===== config.mk =====
export PLATFORM = asap7
export DESIGN_NAME = aer_output_decoder_flat
export DESIGN_NICKNAME = d
export VERILOG_FILES = /design/src/rtl/aer_output_decoder_if.sv /design/src/rtl/aer_output_decoder.sv /design/src/flat_wrapper.sv
export SDC_FILE = /design/constraint.sdc
export NUM_CORES = 1
export LEC_CHECK = 0
export BUFFER_PORTS_ARGS = -buffer_cell BUFx4_ASAP7_75t_R
export CORE_MARGIN = 3
export CORE_UTILIZATION = 50
export CORNER = TC
export CTS_CLUSTER_DIAMETER = 40
export DETAILED_ROUTE_END_ITERATION = 8
export PLACE_DENSITY_LB_ADDON = 0.3
export SETUP_SLACK_MARGIN = 30.0
export SYNTH_ARGS = -nofsm -noshare
export SYNTH_HDL_FRONTEND = slang
export SYNTH_SLANG_ARGS = --single-unit

===== constraint.sdc =====
# times in ps, capacitances in fF
create_clock -name i_clk -period 430 [get_ports i_clk]
set_input_delay 86 -clock i_clk [delete_from_list [all_inputs] [get_ports i_clk]]
set_output_delay 86 -clock i_clk [all_outputs]
set_load 0.5 [all_outputs]

===== src/rtl/aer_output_decoder_if.sv =====
// AER address-event link between the SNN core (requester) and the output decoder.
// 4-phase REQ/ACK; ADDR is held stable while REQ is high.
interface aer_output_decoder_if #(
    parameter int ADDR_BITS = 8
);
    logic [ADDR_BITS-1:0] addr;
    logic                 req;
    logic                 ack;

    modport master (
        output addr,
        output req,
        input  ack
    );

    modport slave (
        input  addr,
        input  req,
        output ack
    );
endinterface


===== src/rtl/aer_output_decoder.sv =====
// AER receiver at the network output: ACKs every event and counts spikes per class.
// The first class to reach SPIKE_THRESHOLD wins; a RUN timeout ends with NO_WINNER.
module aer_output_decoder #(
    parameter int N_CLASSES       = 10,
    parameter int ADDR_BITS       = 8,
    parameter int CLASS_BASE      = 0,
    parameter int SPIKE_THRESHOLD = 1,
    parameter int CNT_BITS        = 8,
    parameter int TIMEOUT_CYCLES  = 50000,
    localparam int CLS_BITS = (N_CLASSES > 1) ? $clog2(N_CLASSES) : 1
) (
    input  logic                i_clk,
    input  logic                i_rst,
    input  logic                i_start,
    aer_output_decoder_if.slave aer,
    output logic [CLS_BITS-1:0] o_class_out,
    output logic                o_done,
    output logic                o_no_winner,
    output logic [CNT_BITS-1:0] o_event_cnt
);

    localparam int TMR_BITS = $clog2(TIMEOUT_CYCLES + 1);
    localparam logic [ADDR_BITS:0] ADDR_LO =
        (ADDR_BITS+1)'(CLASS_BASE);
    localparam logic [ADDR_BITS:0] ADDR_HI =
        (ADDR_BITS+1)'(CLASS_BASE + N_CLASSES);
    localparam logic [CNT_BITS-1:0] THR = CNT_BITS'(SPIKE_THRESHOLD);
    localparam logic [TMR_BITS-1:0] TMR_LAST =
        TMR_BITS'(TIMEOUT_CYCLES - 1);

    typedef enum logic {
        HS_IDLE,
        HS_ACK
    } hs_state_t;

    typedef enum logic [1:0] {
        IDLE,
        RUN,
        FIN
    } inf_state_t;

    logic                 r_req_s1;
    logic                 r_req_s2;
    hs_state_t            r_hs_state;
    hs_state_t            w_hs_next;
    logic                 r_ack;
    logic                 w_ack_next;
    logic                 r_ev_valid;
    logic                 w_capture;
    logic [ADDR_BITS-1:0] r_addr_q;

    inf_state_t           r_state;
    inf_state_t           w_state_next;
    logic [CNT_BITS-1:0]  r_cnt [N_CLASSES];
    logic [CNT_BITS-1:0]  r_event_cnt;
    logic [TMR_BITS-1:0]  r_timer;
    logic [CLS_BITS-1:0]  r_class;
    logic                 r_done;
    logic                 r_no_winner;

    logic                 w_in_range;
    logic [CLS_BITS-1:0]  w_cls;
    logic [CNT_BITS-1:0]  w_cnt_sel;
    logic [CNT_BITS-1:0]  w_cnt_inc;
    logic                 w_hit;
    logic                 w_win;
    logic                 w_tmo;

    // REQ is asynchronous to the clock; only r_req_s2 is used downstream
    always_ff @(posedge i_clk or posedge i_rst) begin
        if (i_rst) begin
            r_req_s1 <= 1'b0;
            r_req_s2 <= 1'b0;
        end else begin
            r_req_s1 <= aer.req;
            r_req_s2 <= r_req_s1;
        end
    end

    always_comb begin
        w_hs_next  = r_hs_state;
        w_ack_next = r_ack;
        w_capture  = 1'b0;
        unique case (r_hs_state)
            HS_IDLE: begin
                if (r_req_s2) begin
                    w_hs_next  = HS_ACK;
                    w_ack_next = 1'b1;
                    w_capture  = 1'b1;
                end
            end
            HS_ACK: begin
                if (!r_req_s2) begin
                    w_hs_next  = HS_IDLE;
                    w_ack_next = 1'b0;
                end
            end
            default: begin
                w_hs_next  = HS_IDLE;
                w_ack_next = 1'b0;
            end
        endcase
    end

    always_ff @(posedge i_clk or posedge i_rst) begin
        if (i_rst) begin
            r_hs_state <= HS_IDLE;
            r_ack      <= 1'b0;
            r_ev_valid <= 1'b0;
            r_addr_q   <= '0;
        end else begin
            r_hs_state <= w_hs_next;
            r_ack      <= w_ack_next;
            r_ev_valid <= w_capture;
            if (w_capture) begin
                r_addr_q <= aer.addr;
            end
        end
    end

    // One extra address bit keeps the upper bound from wrapping
    assign w_in_range = ({1'b0, r_addr_q} >= ADDR_LO) &&
                        ({1'b0, r_addr_q} <  ADDR_HI);
    assign w_cls      = CLS_BITS'(r_addr_q - ADDR_BITS'(CLASS_BASE));
    assign w_cnt_sel  = w_in_range ? r_cnt[w_cls] : '0;
    assign w_cnt_inc  = (w_cnt_sel == '1) ? w_cnt_sel
                                          : w_cnt_sel + 1'b1;
    assign w_hit      = (r_state == RUN) && r_ev_valid && w_in_range;
    assign w_win      = w_hit && (w_cnt_inc == THR);
    assign w_tmo      = (r_state == RUN) && (r_timer == TMR_LAST);

    always_comb begin
        w_state_next = r_state;
        if (i_start) begin
            w_state_next = RUN;
        end else begin
            unique case (r_state)
                IDLE:    w_state_next = IDLE;
                RUN:     if (w_win || w_tmo) w_state_next = FIN;
                FIN:     w_state_next = FIN;
                default: w_state_next = IDLE;
            endcase
        end
    end

    always_ff @(posedge i_clk or posedge i_rst) begin
        if (i_rst) begin
            r_state <= IDLE;
        end else begin
            r_state <= w_state_next;
        end
    end

    always_ff @(posedge i_clk or posedge i_rst) begin
        if (i_rst) begin
            for (int i = 0; i < N_CLASSES; i++) r_cnt[i] <= '0;
            r_event_cnt <= '0;
            r_timer     <= '0;
            r_class     <= '0;
            r_done      <= 1'b0;
            r_no_winner <= 1'b0;
        end else if (i_start) begin
            for (int i = 0; i < N_CLASSES; i++) r_cnt[i] <= '0;
            r_event_cnt <= '0;
            r_timer     <= '0;
            r_class     <= '0;
            r_done      <= 1'b0;
            r_no_winner <= 1'b0;
        end else if (r_state == RUN) begin
            r_timer <= r_timer + 1'b1;
            if (w_hit) begin
                r_cnt[w_cls] <= w_cnt_inc;
                if (r_event_cnt != '1) begin
                    r_event_cnt <= r_event_cnt + 1'b1;
                end
            end
            if (w_win) begin
                r_class <= w_cls;
                r_done  <= 1'b1;
            end else if (w_tmo) begin
                r_class     <= '0;
                r_done      <= 1'b1;
                r_no_winner <= 1'b1;
            end
        end
    end

    assign aer.ack     = r_ack;
    assign o_class_out = r_class;
    assign o_done      = r_done;
    assign o_no_winner = r_no_winner;
    assign o_event_cnt = r_event_cnt;

endmodule


===== src/flat_wrapper.sv =====
// flat-port wrapper written by rule: the top's interface ports become plain ports
module aer_output_decoder_flat 
#(
    parameter int N_CLASSES       = 10,
    parameter int ADDR_BITS       = 8,
    parameter int CLASS_BASE      = 0,
    parameter int SPIKE_THRESHOLD = 1,
    parameter int CNT_BITS        = 8,
    parameter int TIMEOUT_CYCLES  = 50000,
    localparam int CLS_BITS = (N_CLASSES > 1) ? $clog2(N_CLASSES) : 1
)
  (i_clk, i_rst, i_start, o_class_out, o_done, o_no_winner, o_event_cnt, aer_addr, aer_req, aer_ack);
  aer_output_decoder_if #(.ADDR_BITS(ADDR_BITS)) aer_i ();
  input  logic i_clk;
  input  logic i_rst;
  input  logic i_start;
  output logic [CLS_BITS-1:0] o_class_out;
  output logic o_done;
  output logic o_no_winner;
  output logic [CNT_BITS-1:0] o_event_cnt;
  input wire logic [$bits(aer_i.addr)-1:0] aer_addr;
  input wire logic [$bits(aer_i.req)-1:0] aer_req;
  output wire logic [$bits(aer_i.ack)-1:0] aer_ack;
  assign aer_i.addr = aer_addr;
  assign aer_i.req = aer_req;
  assign aer_ack = aer_i.ack;
  aer_output_decoder #(.N_CLASSES(N_CLASSES), .ADDR_BITS(ADDR_BITS), .CLASS_BASE(CLASS_BASE), .SPIKE_THRESHOLD(SPIKE_THRESHOLD), .CNT_BITS(CNT_BITS), .TIMEOUT_CYCLES(TIMEOUT_CYCLES)) u_core (.i_clk(i_clk), .i_rst(i_rst), .i_start(i_start), .aer(aer_i), .o_class_out(o_class_out), .o_done(o_done), .o_no_winner(o_no_winner), .o_event_cnt(o_event_cnt));
endmodule

### Word-level counts from Yosys, hierarchy flattened

Index checks and enable logic that the tools add are counted.

| word-level totals | value |
|---|---|
| word-level logic and storage cells | 92 |
| input bits | 12 |
| output and inout bits | 15 |
| bits in registers | 125 |

| operators by class | value |
|---|---|
| reductions and logical operators | 16 |
| multiplexer cells | 36 |
| order comparisons | 3 |
| bitwise operators | 2 |
| add/subtract/negate cells | 3 |
| eq/ne operators | 10 |

Operators with widths:

| kind | number |
|---|---|
| 80-bit 2-to-1 mux | 3 |
| 80-bit bitwise mux | 1 |
| 8-bit 2-to-1 mux | 9 |
| 8-bit binary-select mux with 4-bit select | 1 |
| 8-bit demux with 4-bit select | 1 |
| 16-bit 2-to-1 mux | 2 |
| 16-bit by 1-bit adder with 16-bit output, second input constant | 1 |
| 8-bit by 1-bit adder with 8-bit output, second input constant | 2 |
| 16-bit == test, second input constant | 1 |
| 4-bit 2-to-1 mux | 4 |
| 1-bit 2-to-1 mux | 11 |
| 8-bit by 1-bit == test with 1-bit output, second input constant | 1 |
| 8-bit == test, second input constant | 1 |
| 8-bit by 4-bit less-than comparator with 1-bit output, second input constant | 1 |
| 8-bit != test, second input constant | 1 |
| 2-bit nonzero test | 4 |
| 2-bit AND reduction | 3 |
| 3-bit AND reduction | 2 |
| 5-bit >= comparator, second input constant | 1 |
| 1-bit logical AND | 5 |
| 5-bit by 1-bit less-than comparator with 1-bit output, second input constant | 1 |
| 4-bit NOT with 5-bit output | 1 |
| 2-bit 2-to-1 mux | 2 |
| 2-bit != test, second input constant | 2 |
| other kinds (9) | 9 |

### Longest topological paths before layout

Gate-level depths: netlist of run 1.

| depth | value |
|---|---|
| depth in word-level cells | 13 |
| gate-level depth with buffers | 12 |
| mapped depth without buffers | 9 |

### Least setup slack after synthesis of run 1

OpenSTA, ideal clock, no wires.

| timing | value |
|---|---|
| kind | register -> register |
| start | reg u_core.r_timer[0] |
| end | reg u_core.r_timer[15] |
| cell stages (with the launch flop) | 10 |
| period minus slack after synthesis | 431.2 ps |
| required time | 411.2 ps |
| setup slack | -1.2 ps |
| data arrival time | 412.4 ps |
| cell sequence | DFFASRHQNx1 -> OR2x2 -> OR5x1 -> OR3x1 -> OR2x2 -> OR4x1 -> OR3x1 -> OR4x1 -> XOR2x2 -> AND2x2 |

| on the way | value |
|---|---|
| longest elaborated chain between the ends | 3 |

Ends and longest elaborated chain:

| element | line | source |
|---|---|---|
| start: declaration | aer_output_decoder.sv:56 | `logic [TMR_BITS-1:0] r_timer;` |
| start signal: assignment | aer_output_decoder.sv:170 | `r_timer <= r_timer + 1'b1;` |
| 16-bit by 1-bit adder with 16-bit output | aer_output_decoder.sv:170 |  |
| 16-bit 2-to-1 mux | aer_output_decoder.sv:169 | `end else if (r_state == RUN) begin` |
| 16-bit 2-to-1 mux | aer_output_decoder.sv:162 | `end else if (i_start) begin` |

No other way between the ends. The select of a mux whose other input is x is not followed.
A chain may end at the register's enable or synchronous reset.

### Final worst setup path of run 1

| timing | value |
|---|---|
| start | reg u_core.r_addr_q[1] |
| end | reg u_core.r_class[3], in the netlist u_core.o_class_out[3] |

| on the way | value |
|---|---|
| longest elaborated chain between the ends | 12 |

Ends and longest elaborated chain:

| element | line | source |
|---|---|---|
| start: declaration | aer_output_decoder.sv:50 | `logic [ADDR_BITS-1:0] r_addr_q;` |
| start signal: assignment | aer_output_decoder.sv:116 | `r_addr_q <= aer.addr;` |
| 4-bit NOT with 5-bit output (implied by the code) | aer_output_decoder.sv:125 | `assign w_cnt_sel = w_in_range ? r_cnt[w_cls] : '0;` |
| 8-bit binary-select mux with 4-bit select | aer_output_decoder.sv:125 |  |
| 8-bit 2-to-1 mux (implied by the code) (2 in series) | aer_output_decoder.sv:125 |  |
| 8-bit 2-to-1 mux | aer_output_decoder.sv:125 |  |
| 8-bit by 1-bit adder with 8-bit output or 8-bit == test (tied branches) | aer_output_decoder.sv:127, aer_output_decoder.sv:126 |  |
| 8-bit 2-to-1 mux | aer_output_decoder.sv:126 | `assign w_cnt_inc = (w_cnt_sel == '1) ? w_cnt_sel` |
| 8-bit by 1-bit == test with 1-bit output | aer_output_decoder.sv:129 | `assign w_win = w_hit && (w_cnt_inc == THR);` |
| 1-bit logical AND * | aer_output_decoder.sv:129 |  |
| 4-bit 2-to-1 mux | aer_output_decoder.sv:177 | `if (w_win) begin` |
| 4-bit 2-to-1 mux | aer_output_decoder.sv:169 |  |
| 4-bit 2-to-1 mux | aer_output_decoder.sv:162 |  |
| end signal: assignment | aer_output_decoder.sv:178 | `r_class <= w_cls;` |
| end: declaration | aer_output_decoder.sv:57 | `logic [CLS_BITS-1:0] r_class;` |

Mark *: on every way between the ends. The rest lies on a longest branch, timed or not. The select of a mux whose other input is x is not followed.

==> results of run 1 <==
worst max-delay path by stage:
stage                            end          startpoint  depth (start not counted)
2_1_floorplan  u_core.o_class_out[0]  u_core.r_addr_q[0]                         11
3_3_place_gp   u_core.o_class_out[0]  u_core.r_addr_q[0]                          9
3_5_place_dp   u_core.o_class_out[3]  u_core.r_addr_q[0]                          9
4_1_cts            u_core.r_state[1]  u_core.r_addr_q[0]                         10
5_1_grt        u_core.o_class_out[0]  u_core.r_addr_q[0]                         11
6_report       u_core.o_class_out[3]  u_core.r_addr_q[1]                         11
per-layer routing:
layer | global-route usage | wire length (µm)
M7 | 0 | 0
M6 | 0 | 0
M5 | 0.0160 | 49
M4 | 0.0177 | 317
M3 | 0.136 | 1230
M2 | 0.159 | 833
area by class of cell:
cell class                      count  area (µm²)
Tap cell                          102        2.97
Multi-Input combinational cell    433        47.2
Sequential cell                   125        47.4
Fill cell                         922        71.3
Tie cell                          125        5.47
Clock buffer                       21        3.99
Clock inverter                     11        1.21
Timing Repair Buffer              101        11.2
Inverter                           91        4.13
kinds of logic (layout without fill, tap and decap cells):
group	count (synthesis)	count (layout)
AO/OA/AOI/OAI	220	221
AND/OR/NAND/NOR	203	203
buffers and inverters	129	224
flip-flops	125	125
XOR/XNOR	8	8
adder cells (fa/ha/maj)	1	1
other	1	125
per-stage QoR:
step / TNS, ps / hold WS [ps] / instances / utilization
2_1_floorplan: 0 / 46.6 / 811 / -
3_3_place_gp: 0 / 47.2 / 940 / 0.579
3_5_place_dp: 0 / 48.0 / 940 / 0.579
4_1_cts: 0 / 7.75 / 986 / 0.615
5_1_grt: -49.8 / 4.10 / 1009 / 0.634
6_report: -11.4 / 9.46 / 1009 / 0.634
report_power, final:
part	leakage, nW	switching (mW)	internal (mW)
Combinational	73.5	0.0789	0.0547
Sequential	18.2	0.00360	0.203
Clock	7.07	0.154	0.203
Total	98.7	0.236	0.460
what timing repair did:
action,in CTS,in global routing
setup endpoints to repair,30,65
cloned,1,4
resized for setup,10,44
pin swaps,5,44
setup buffers,13,19
cell usage in the layout, fill, tap and decap left out, types with 3 or more instances in the layout:
cell type,synthesis,final
DFFASRHQNx1,125,125
TIEHIx1,1,125
INVx1,91,86
NAND2x1,65,63
BUFx3,7,50
AO32x1,43,43
OA211x2,43,43
AO21x1,43,39
NOR2x1,31,30
AND3x1,30,27
BUFx4,0,27
OA21x2,25,25
AND2x2,30,23
BUFx10,0,18
BUFx6f,2,15
OR2x2,13,13
OR3x1,14,13
OAI21x1,13,13
OR5x1,10,10
AOI21x1,10,10
OAI22x1,8,8
AO31x2,7,7
AND2x4,0,7
INVx3,0,7
AO22x1,10,6
OR4x1,6,6
AOI211x1,6,6
AO21x2,0,5
AO22x2,1,5
XOR2x2,5,5
AO211x2,5,5
INVx5,0,5
BUFx12f,0,5
XNOR2x2,3,3
BUFx4f,1,3
sequential cells by signal (all words and copies together), names as in the netlist:
signal	cells
u_core.r_cnt	80
u_core.r_timer	16
u_core.o_event_cnt	8
u_core.r_addr_q	8
u_core.o_class_out	4
u_core.r_state	2
u_core.aer.ack	1
u_core.o_done	1
u_core.o_no_winner	1
u_core.r_ev_valid	1
u_core.r_hs_state	1
u_core.r_req_s1	1
u_core.r_req_s2	1
==> summary.txt, run 1 <==
Worst setup path
  • Worst reg2reg path startpoint: u_core.r_addr_q[1]
  • Cells on worst reg2reg path: 11
  • CP endpoint kind: flop
  • Startpoint Class: flop
  • Top delay family on crit path: compound AO/OA/AOI/OAI gates
  • Worst-path cell with the longest stage delay: DFFASRHQNx1
  • Critical path class: reg2reg
  • FF-to-FF setup slack: -3 ps
  • Buf/Inv on CP: 2
  • Worst endpoint required time: 491 ps
  • Arr. time, crit path: 494 ps
  • R2R Path End: u_core.o_class_out[3]
  • Crit path max fanout: 8
  • Worst-path cell chain: BUFx6f, BUFx12f, NAND2x1, OA211x2, OA21x2, OA211x2, AND2x4, OR5x1, AO22x2, OR5x1, AOI21x1
  • Max stage delay on crit path: 63 ps

Floorplanning
  • Core Area: 195 µm²
  • Initial Util: 0.517
  • Rows: 51
  • IO Pins: 27
  • Chip height: 20.2 µm
  • Die width: 20.2 µm
  • Die footprint: 408 µm²

Route
  • Pre-Repair DR Iteration Count: 4
  • Vias per cell: 7.73
  • DR iter-0 viols: 258
  • Drt wl/cell: 2.41 µm
  • Detailed Route WL: 2.43 mm
  • DR vias: 7,797
  • DR DRC count: 0
  • Routed Antenna Nets: 0

Global routing
  • Largest net degree at the start of global routing: 48
  • GR Overflow Total: 0
  • Number of global-route vias before repair: 6,662
  • First-pass GRT wire length: 3.60 mm
  • GRT Util Overall: 0.0677

Synthesis
  • Post-Syn Instances: 687
  • Post-synth cell types: 37
  • Async set or reset register ratio after synthesis: 1.00
  • Synthesized flop and latch total: 125
  • Commonest cells in the netlist: DFFASRHQNx1, INVx1, NAND2x1
  • Adder-cell area share of the yosys netlist: 0.00130
  • Main flop type after synthesis: DFFASRHQNx1
  • Largest family of logic cells by synthesized area: compound AO/OA/AOI/OAI gates
  • Yosys warns: 1
  • Seq/Total Area, Yosys: 0.470
  • Synthesized cell area: 101 µm²
  • Post-synthesis xor/xnor area fraction: 0.0127
  • Area share of the largest cell type after synthesis: 0.470
  • Mapped Avg Cell Area: 0.147 µm²
  • Cell taking the most area after synthesis: DFFASRHQNx1
  • Synth top area cells: DFFASRHQNx1, NAND2x1, AO32x1
  • Post-synthesis simple-gate area fraction: 0.182
  • Most frequent cell after synthesis: DFFASRHQNx1
  • Compound-Gate Fraction of Synth Area: 0.264

Placed design
  • Post-DP Area: 113 µm²
  • GP Congestion: 0.586
  • Dpl ws: 0.242 ps
  • I/O Buffers: 26
  • Hpwl dp: 1.72 mm

Power and ir drop
  • Leakage: 98.7 nW
  • Power Dens Cells: 5640 nW/µm²
  • VDD IR-drop max: 2.34 mV
  • Final Total Pwr: 697 µW

Min path
  • Hold_sp: aer_req
  • Hold path cells: 1
  • HP Class: in2reg
  • Worst Hold Path EP: u_core.r_req_s1

Timing
  • Max-slew violation count: 0
  • Final WS setup: -3.38 ps
  • Achievable frequency: 2310 MHz
  • Slew @ Worst Pin: 125 ps
  • RSZ-0062 raised after global routing: yes
  • Tmin final: 433 ps
  • Hold Vio Cnt, Final: 0
  • Clk_skew: 5.54 ps
  • Final period utilization: 1.01
  • Relative slew slack: 0.609
  • Final Setup Violations: 5

Final layout
  • Layout area overhead: 22.6%
  • Final #Nets: 906
  • Design area: 124 µm²
  • Ant. Diodes: 0
  • Share of cells above drive strength 1: 0.318

Clock tree
  • Cts bufs inserted: 17
  • CTS max path bufs: 2
  • Hold-fix buffers, CTS: 0
  • Clock Latency Late Sink: 84 ps
  • CTS tree: built
  • Root buffer cell: BUFx4
  • H-tree levels: 4
  • Total clock sinks: 125
  • Clk slew on worst S/H paths: 16 ps

Outcome
  • Status: finished with violations
  • Failing checks: negative setup slack

Flow run
  • Max-cap violations: 0
(Power assumes the default switching activity.)
==> inputs of run 2 (changes only) <==
--- a/config.mk
+++ b/config.mk
@@ -5,6 +5,7 @@
 export SDC_FILE = /design/constraint.sdc
 export NUM_CORES = 1
 export LEC_CHECK = 0
+export ABC_AREA = 1
 export BUFFER_PORTS_ARGS = -buffer_cell BUFx4_ASAP7_75t_R
 export CORE_MARGIN = 3
 export CORE_UTILIZATION = 50
==> summary.txt, run 2 <==
Outcome
  • Status: finished with violations
  • Failing checks: negative setup slack

Final layout
  • Ant. Diodes: 0 (unchanged)
  • Biggest regs: u_core.r_cnt x80, u_core.r_timer x16
  • Register area: 47.4 µm² (unchanged)
  • Fillers: 1,074 (+16%)
  • Max reg flops: 80 (unchanged)
  • Share of cells above drive strength 1: 0.279 (-0.0381)
  • Final cell count without fillers: 1,203 (+19%)
  • Layout area overhead: 26.8%
  • Multi-input combinational cell area: 57.6 µm² (+22%)
  • Most frequent cells in the layout: DFFASRHQNx1, TIEHIx1, NOR2x1
  • Largest register by flop count: u_core.r_cnt
  • Final #Nets: 1,094 (+21%)

Power and ir drop
  • Net Sw Frac: 0.386 (+0.0472)
  • P_int: 451 µW (-2.1%)
  • Combinational fraction of design power: 0.228 (+0.036)
  • Leakage: 118 nW (+20%)
  • Clk pwr share: 0.491 (-0.021)
  • Switching power: 284 µW (+20%)
  • Power Dens Cells: 5120 nW/µm² (-9.2%)
  • VDD IR-drop max: 3.04 mV (+29%)
  • Reg power frac: 0.280 (-0.016)

Timing
  • Final Setup Violations: 18 (+13)
  • Final WS setup: -20.8 ps (-17.4 ps)
  • Relative slew slack: 0.515 (-0.0938)
  • Tmin final: 451 ps (+17.4 ps)
  • RSZ-0062 raised after global routing: yes
  • Min Hold Slack: 7.90 ps (-1.56 ps)
  • Slew @ Worst Pin: 155 ps (+30.0 ps)
  • Max-slew violation count: 0 (unchanged)
  • Final period utilization: 1.05 (+0.0404)
  • Clk_skew: 6.69 ps (+1.16 ps)
  • Hold Vio Cnt, Final: 0 (unchanged)
  • Achievable frequency: 2220 MHz (-3.9%)

Floorplanning
  • Initial Util: 0.517 (about the same)
  • Rows: 54 (+5.9%)
  • IO Pins: 27 (unchanged)
  • Die footprint: 443 µm² (+8.6%)
  • Core Area: 219 µm² (+12%)
  • Chip height: 21.0 µm (+4.2%)
  • Die width: 21.0 µm (+4.2%)

Clock tree
  • CTS max path bufs: 2 (unchanged)
  • H-tree levels: 4 (unchanged)
  • CTS tree: built
  • Total clock sinks: 125 (unchanged)
  • Hold-fix buffers, CTS: 0 (unchanged)
  • Cts bufs inserted: 17 (unchanged)
  • Clk slew on worst S/H paths: 17 ps (about the same)
  • Clock Latency Late Sink: 86 ps (about the same)
  • Root buffer cell: BUFx4

Min path
  • Hold_sp: aer_req
  • Hold path cells: 1 (unchanged)
  • HP Class: in2reg
  • Worst Hold Path EP: u_core.r_req_s1

Synthesis
  • Cell taking the most area after synthesis: DFFASRHQNx1
  • Yosys warns: 1 (unchanged)
  • Seq/Total Area, Yosys: 0.419 (-0.0516)
  • Synth top area cells: DFFASRHQNx1, NOR2x1, INVx1
  • Area share of the largest cell type after synthesis: 0.419 (-0.0516)
  • Main flop type after synthesis: DFFASRHQNx1
  • Compound-Gate Fraction of Synth Area: 0.209 (-0.0547)
  • Most frequent cell after synthesis: NOR2x1
  • Largest family of logic cells by synthesized area: simple AND/OR/NAND/NOR gates
  • Post-Syn Instances: 817 (+19%)
  • Post-synthesis simple-gate area fraction: 0.281 (+0.0997)
  • Synthesized flop and latch total: 125 (unchanged)
  • Post-synthesis xor/xnor area fraction: 0.00425 (-0.00848)
  • Commonest cells in the netlist: NOR2x1, INVx1, DFFASRHQNx1, AO21x1, NAND2x1
  • Post-synth cell types: 43 (+16%)
  • Async set or reset register ratio after synthesis: 1.00 (unchanged)
  • Synthesized cell area: 113 µm² (+12%)
  • Mapped Avg Cell Area: 0.138 µm² (-5.6%)
  • Adder-cell area share of the yosys netlist: 0.00116 (-0.000143)

Route
  • Wl on M2: 943 µm (+13%)
  • M4 Wirelength: 316 µm (-0.32%)
  • Drt wl/cell: 2.22 µm (-7.9%)
  • DR vias: 8,481 (+8.8%)
  • Vias per cell: 7.05 (-8.8%)
  • DR DRC count: 0 (unchanged)
  • Routed Antenna Nets: 0 (unchanged)
  • DR iter-0 viols: 150 (-42%)
  • Detailed Route WL: 2.67 mm (+9.8%)
  • Wire length on M3: 1.37 mm (+11%)
  • Pre-Repair DR Iteration Count: 5 (+1)

Global routing
  • GR Overflow Total: 0 (unchanged)
  • GRT Util Overall: 0.0735 (+0.00581)
  • Number of global-route vias before repair: 7,469 (+12%)
  • Largest net degree at the start of global routing: 49 (+2.1%)
  • First-pass GRT wire length: 4.10 mm (+14%)

Worst setup path
  • Buf/Inv on CP: 4 (+2)
  • Top delay family on crit path: simple AND/OR/NAND/NOR gates
  • Cells on worst reg2reg path: 15 (+4)
  • Max stage delay on crit path: 81 ps (+19 ps)
  • CP endpoint kind: flop
  • FF-to-FF setup slack: -21 ps (-17 ps)
  • Critical path class: reg2reg
  • Arr. time, crit path: 514 ps (+20 ps)
  • Crit path max fanout: 6 (-2)
  • R2R Path End: u_core.r_state[1]
  • Crit path depth: 15 (+4)
  • Worst-path cell with the longest stage delay: DFFASRHQNx1
  • Worst-path cell chain: BUFx6f, AND2x4, BUFx3, AOI22x1, NAND3x1, NAND3x1, NOR2x2, NAND2x1, OAI21x1, AOI21x1, NAND3x1, INVx1, AOI21x1, BUFx3, AOI21x1
  • Worst reg2reg path startpoint: u_core.r_addr_q[0]
  • Worst endpoint required time: 493 ps (+3 ps)
  • Startpoint Class: flop

Placed design
  • Placed Cells: 1,143 (+22%)
  • GP Congestion: 0.610 (+4.2%)
  • Hpwl dp: 1.97 mm (+15%)
  • I/O Buffers: 26 (unchanged)

Flow run
  • Max-cap violations: 0 (unchanged)
-- run 2: changes by cell type after synthesis, sizes merged, moves of 15 or more --
| cell | delta |
|---|---|
| NOR2 | +105 |
| INV | +45 |
| OA211 | -42 |
| AO32 | -31 |
| AOI21 | +23 |
| NAND3 | +22 |
| OAI21 | +21 |
| AO21 | +19 |
| AND2 | -18 |
| OAI22 | +15 |
-- run 2: how the worst max path moves through the flow --
stage                        from               endpoint  slack, ps
6_report       u_core.r_addr_q[0]      u_core.r_state[1]        -21
5_1_grt        u_core.r_addr_q[0]  u_core.o_class_out[1]        -33
3_5_place_dp   u_core.r_addr_q[0]  u_core.o_class_out[1]        -15
2_1_floorplan  u_core.r_addr_q[0]  u_core.o_class_out[1]        -24
4_1_cts        u_core.r_addr_q[0]  u_core.o_class_out[1]        -17
3_3_place_gp   u_core.r_addr_q[0]  u_core.o_class_out[1]        -10
-- run 2: repair_timing --
item,4_1_cts,5_1_grt
pin swaps,24,43
endpoints found under the setup margin,57,83
setup buffers,10,17
gates cloned,1,0
gates resized for setup,42,65
-- run 2: final cells by class --
class	instances	area share
Tie cell	125	0.0381
Timing Repair Buffer	152	0.117
Multi-Input combinational cell	525	0.401
Sequential cell	125	0.330
Clock buffer	18	0.0240
Tap cell	108	0.0220
Inverter	136	0.0475
Clock inverter	14	0.0194
-- run 2: cells by family (layout without fill, tap and decap cells) --
logic type                 count (synthesis)  in the layout
adders and majority gates                  1              1
and+or+nand+nor                          312            312
other                                      1            125
DFF                                      125            125
xor gates and xnor gates                   3              3
AOI/OAI and AO/OA                        209            209
buffers and inverters                    166            320
-- run 2: stage by stage --
stage / power [mW] / setup slack (ps) / setup TNS (ps) / cell area, µm² / utilization
final: 0.735 / -20.8 / -154 / 143 / 0.655
after floorplan: 0.323 / -24.2 / -132 / 119 / -
after global placement: 0.361 / -10.4 / -51.0 / 131 / 0.598
after CTS: 0.729 / -17.4 / -79.1 / 140 / 0.640
after global routing: 0.755 / -32.7 / -475 / 143 / 0.655
after detailed placement: 0.361 / -15.2 / -96.7 / 131 / 0.598
-- run 2: power by group through the flow --
stage | combinational, mW | sequential [mW] | clock, mW
after floorplan | 0.112 | 0.211 | 0
after global placement | 0.150 | 0.211 | 0
after detailed placement | 0.150 | 0.211 | 0
after CTS | 0.160 | 0.206 | 0.362
after global routing | 0.174 | 0.206 | 0.375
final | 0.168 | 0.206 | 0.361
-- run 2: per-layer routing --
metal  vias up  share of wire  track usage
M6           0              0            0
M7           -              0            0
M2        4728           0.35        0.171
M4          52           0.12       0.0210
M5           0          0.016       0.0121
M1        3092              -            -
M3         609           0.51        0.151
==> inputs of run 3 (changes only) <==
--- a/config.mk
+++ b/config.mk
@@ -12,7 +12,7 @@
 export CORNER = TC
 export CTS_CLUSTER_DIAMETER = 40
 export DETAILED_ROUTE_END_ITERATION = 8
-export PLACE_DENSITY_LB_ADDON = 0.3
+export PLACE_DENSITY = 0.71
 export SETUP_SLACK_MARGIN = 30.0
 export SYNTH_ARGS = -nofsm -noshare
 export SYNTH_HDL_FRONTEND = slang
==> summary.txt, run 3 (synthesis results as in run 2) <==
Timing
  • Final Setup Violations: 5 (-13)
  • Tmin final: 433 ps (-17.3 ps)
  • Final WS setup: -3.50 ps (+17.3 ps)
  • RSZ-0062 raised after global routing: yes
  • Hold Vio Cnt, Final: 0 (unchanged)
  • Relative slew slack: 0.446 (-0.0695)
  • Clk_skew: 6.33 ps (-0.359 ps)
  • Achievable frequency: 2310 MHz (+4.0%)
  • Slew @ Worst Pin: 177 ps (+22.2 ps)
  • Final period utilization: 1.01 (-0.0402)
  • Min Hold Slack: 5.90 ps (-2.00 ps)
  • Max-slew violation count: 0 (unchanged)

Global routing
  • GR Overflow Total: 0 (unchanged)
  • First-pass GRT wire length: 4.15 mm (+1.4%)
  • Largest net degree at the start of global routing: 56 (+14%)
  • Number of global-route vias before repair: 7,603 (+1.8%)
  • GRT Util Overall: 0.0749 (+0.00144)

Route
  • Vias per cell: 6.97 (-1.1%)
  • Drt wl/cell: 2.24 µm (+0.86%)
  • DR vias: 8,447 (-0.40%)
  • DR iter-0 viols: 184 (+23%)
  • Pre-Repair DR Iteration Count: 3 (-2)
  • Detailed Route WL: 2.71 mm (+1.6%)
  • DR DRC count: 0 (unchanged)
  • Routed Antenna Nets: 0 (unchanged)

Worst setup path
  • Top delay family on crit path: simple AND/OR/NAND/NOR gates
  • Crit. Startpoint: u_core.r_addr_q[0]
  • Worst-path cell with the longest stage delay: DFFASRHQNx1
  • Worst-path cell chain: BUFx6f, BUFx12f, BUFx6f, NOR2x2, INVx1, AOI21x1, OAI21x1, NAND2x1, NOR2x2, INVx3, NAND2x2, BUFx6f, AOI21x1, NAND2x1, NAND3x2, NOR2x1, AOI21x1, NAND2x1, NAND2x2
  • Crit path max fanout: 6 (unchanged)
  • Max stage delay on crit path: 60 ps (-21 ps)
  • Worst endpoint required time: 496 ps (+3 ps)
  • Worst reg2reg path startpoint: u_core.r_addr_q[0]
  • CP endpoint kind: flop
  • Startpoint Class: flop
  • Buf/Inv on CP: 6 (+2)
  • Critical path class: reg2reg
  • Arr. time, crit path: 500 ps (-14 ps)

Placed design
  • GP Congestion: 0.622 (+2.0%)
  • I/O Buffers: 26 (unchanged)
  • Hpwl dp: 2.05 mm (+4.1%)
  • Dpl ws: -15.7 ps (-0.524 ps)
  • Placed Cells: 1,145 (+0.17%)

Clock tree
  • Total clock sinks: 125 (unchanged)
  • CTS max path bufs: 2 (unchanged)
  • Cts bufs inserted: 17 (unchanged)
  • Clk slew on worst S/H paths: 18 ps (about the same)
  • Hold-fix buffers, CTS: 0 (unchanged)
  • Root buffer cell: BUFx4
  • Clock Latency Late Sink: 87 ps (about the same)
  • H-tree levels: 4 (unchanged)
  • CTS tree: built

Floorplanning
  • Rows: 54 (unchanged)
  • Die width: 21.0 µm (unchanged)
  • IO Pins: 27 (unchanged)
  • Chip height: 21.0 µm (unchanged)
  • Die footprint: 443 µm² (unchanged)
  • Initial Util: 0.517 (unchanged)
  • Core Area: 219 µm² (unchanged)

Flow run
  • Max-cap violations: 0 (unchanged)

Power and ir drop
  • Leakage: 116 nW (-2.1%)
  • P_int: 466 µW (+3.4%)
  • Net Sw Frac: 0.377 (-0.00968)
  • Combinational fraction of design power: 0.223 (-0.005)
  • Power Dens Cells: 5230 nW/µm² (+2.1%)
  • Switching power: 282 µW (-0.72%)
  • Clk pwr share: 0.502 (+0.011)
  • VDD IR-drop max: 2.85 mV (-6.1%)
  • Reg power frac: 0.275 (-0.005)

Final layout
  • Largest register by flop count: u_core.r_cnt
  • Share of cells above drive strength 1: 0.261 (-0.0186)
  • Max reg flops: 80 (unchanged)
  • Ant. Diodes: 0 (unchanged)
  • Final #Nets: 1,103 (+0.82%)
  • Final cell count without fillers: 1,212 (+0.75%)
  • Most frequent cells in the layout: DFFASRHQNx1, TIEHIx1, NOR2x1
  • Biggest regs: u_core.r_cnt x80, u_core.r_timer x16
  • Layout area overhead: 26.5%

Min path
  • Hold_sp: aer_req
  • HP Class: in2reg

Outcome
  • Failing checks: negative setup slack
  • Status: finished with violations
==> run 3: cell count changes in the layout (fill, tap and decap cells not counted), moves of 3 or more <==
| cell | previous run | this run |
|---|---|---|
| NOR2x1 | 116 | 120 |
| NOR2x2 | 20 | 16 |
| BUFx12f | 6 | 2 |
| BUFx3 | 83 | 101 |
| INVx1 | 107 | 115 |
| INVx2 | 14 | 5 |
| BUFx6f | 35 | 32 |
| AO22x1 | 5 | 18 |
| AO22x2 | 15 | 2 |
==> run 3: stage by stage <==
stage               TNS [ps]  instance area, µm²  total power [mW]  utilization
finish                 -8.66                 143             0.748        0.654
detailed placement      -191                 131             0.358        0.599
global route            -130                 143             0.767        0.654
CTS                    -7.22                 142             0.747        0.647
floorplan               -132                 119             0.323            -
global placement        -113                 131             0.358        0.599
==> run 3: power by group through the flow <==
stage          clock [mW]  sequential, mW  combinational, mW
2_1_floorplan           0           0.211              0.112
3_3_place_gp            0           0.211              0.146
3_5_place_dp            0           0.212              0.147
4_1_cts             0.379           0.206              0.163
5_1_grt             0.389           0.205              0.173
6_report            0.376           0.205              0.167
==> run 3: final timing paths <==
path | end | slack [ps] | cells after the start
worst max-delay path | u_core.o_class_out[1] | -3 | 19
worst min-delay path | u_core.r_req_s1 | 6 | 1
worst max register to register | u_core.o_class_out[1] | -3 | 19
worst min register to register | u_core.r_req_s2 | 47 | 1
max in group asynchronous | u_core.r_cnt[55] | 274 | 3
min in group asynchronous | u_core.r_ev_valid | 34 | 2
==> run 3: metal layers <==
metal,wire length [µm],global-route usage,vias up,share of wire
M4,329,0.0253,46,0.12
M1,-,-,3109,-
M7,0,0,-,0
M6,0,0,0,0
M3,1380,0.157,572,0.51
M2,957,0.167,4720,0.35
M5,41,0.0129,0,0.015
==> run 3: what timing repair did <==
action                     in CTS  in global routing
cloned                          1                  0
gates resized for setup        37                 30
setup endpoints to repair      69                 67
pin swaps                      46                 29
setup buffers                  28                  6
==> run 3: layout make-up <==
type                            count  area, µm²
Timing Repair Buffer              161       16.7
Clock inverter                     13       2.76
Fill cell                        1133       75.8
Tie cell                          125       5.47
Clock buffer                       19       3.75
Inverter                          136       6.79
Sequential cell                   125       47.4
Multi-Input combinational cell    525       57.1
Tap cell                          108       3.15
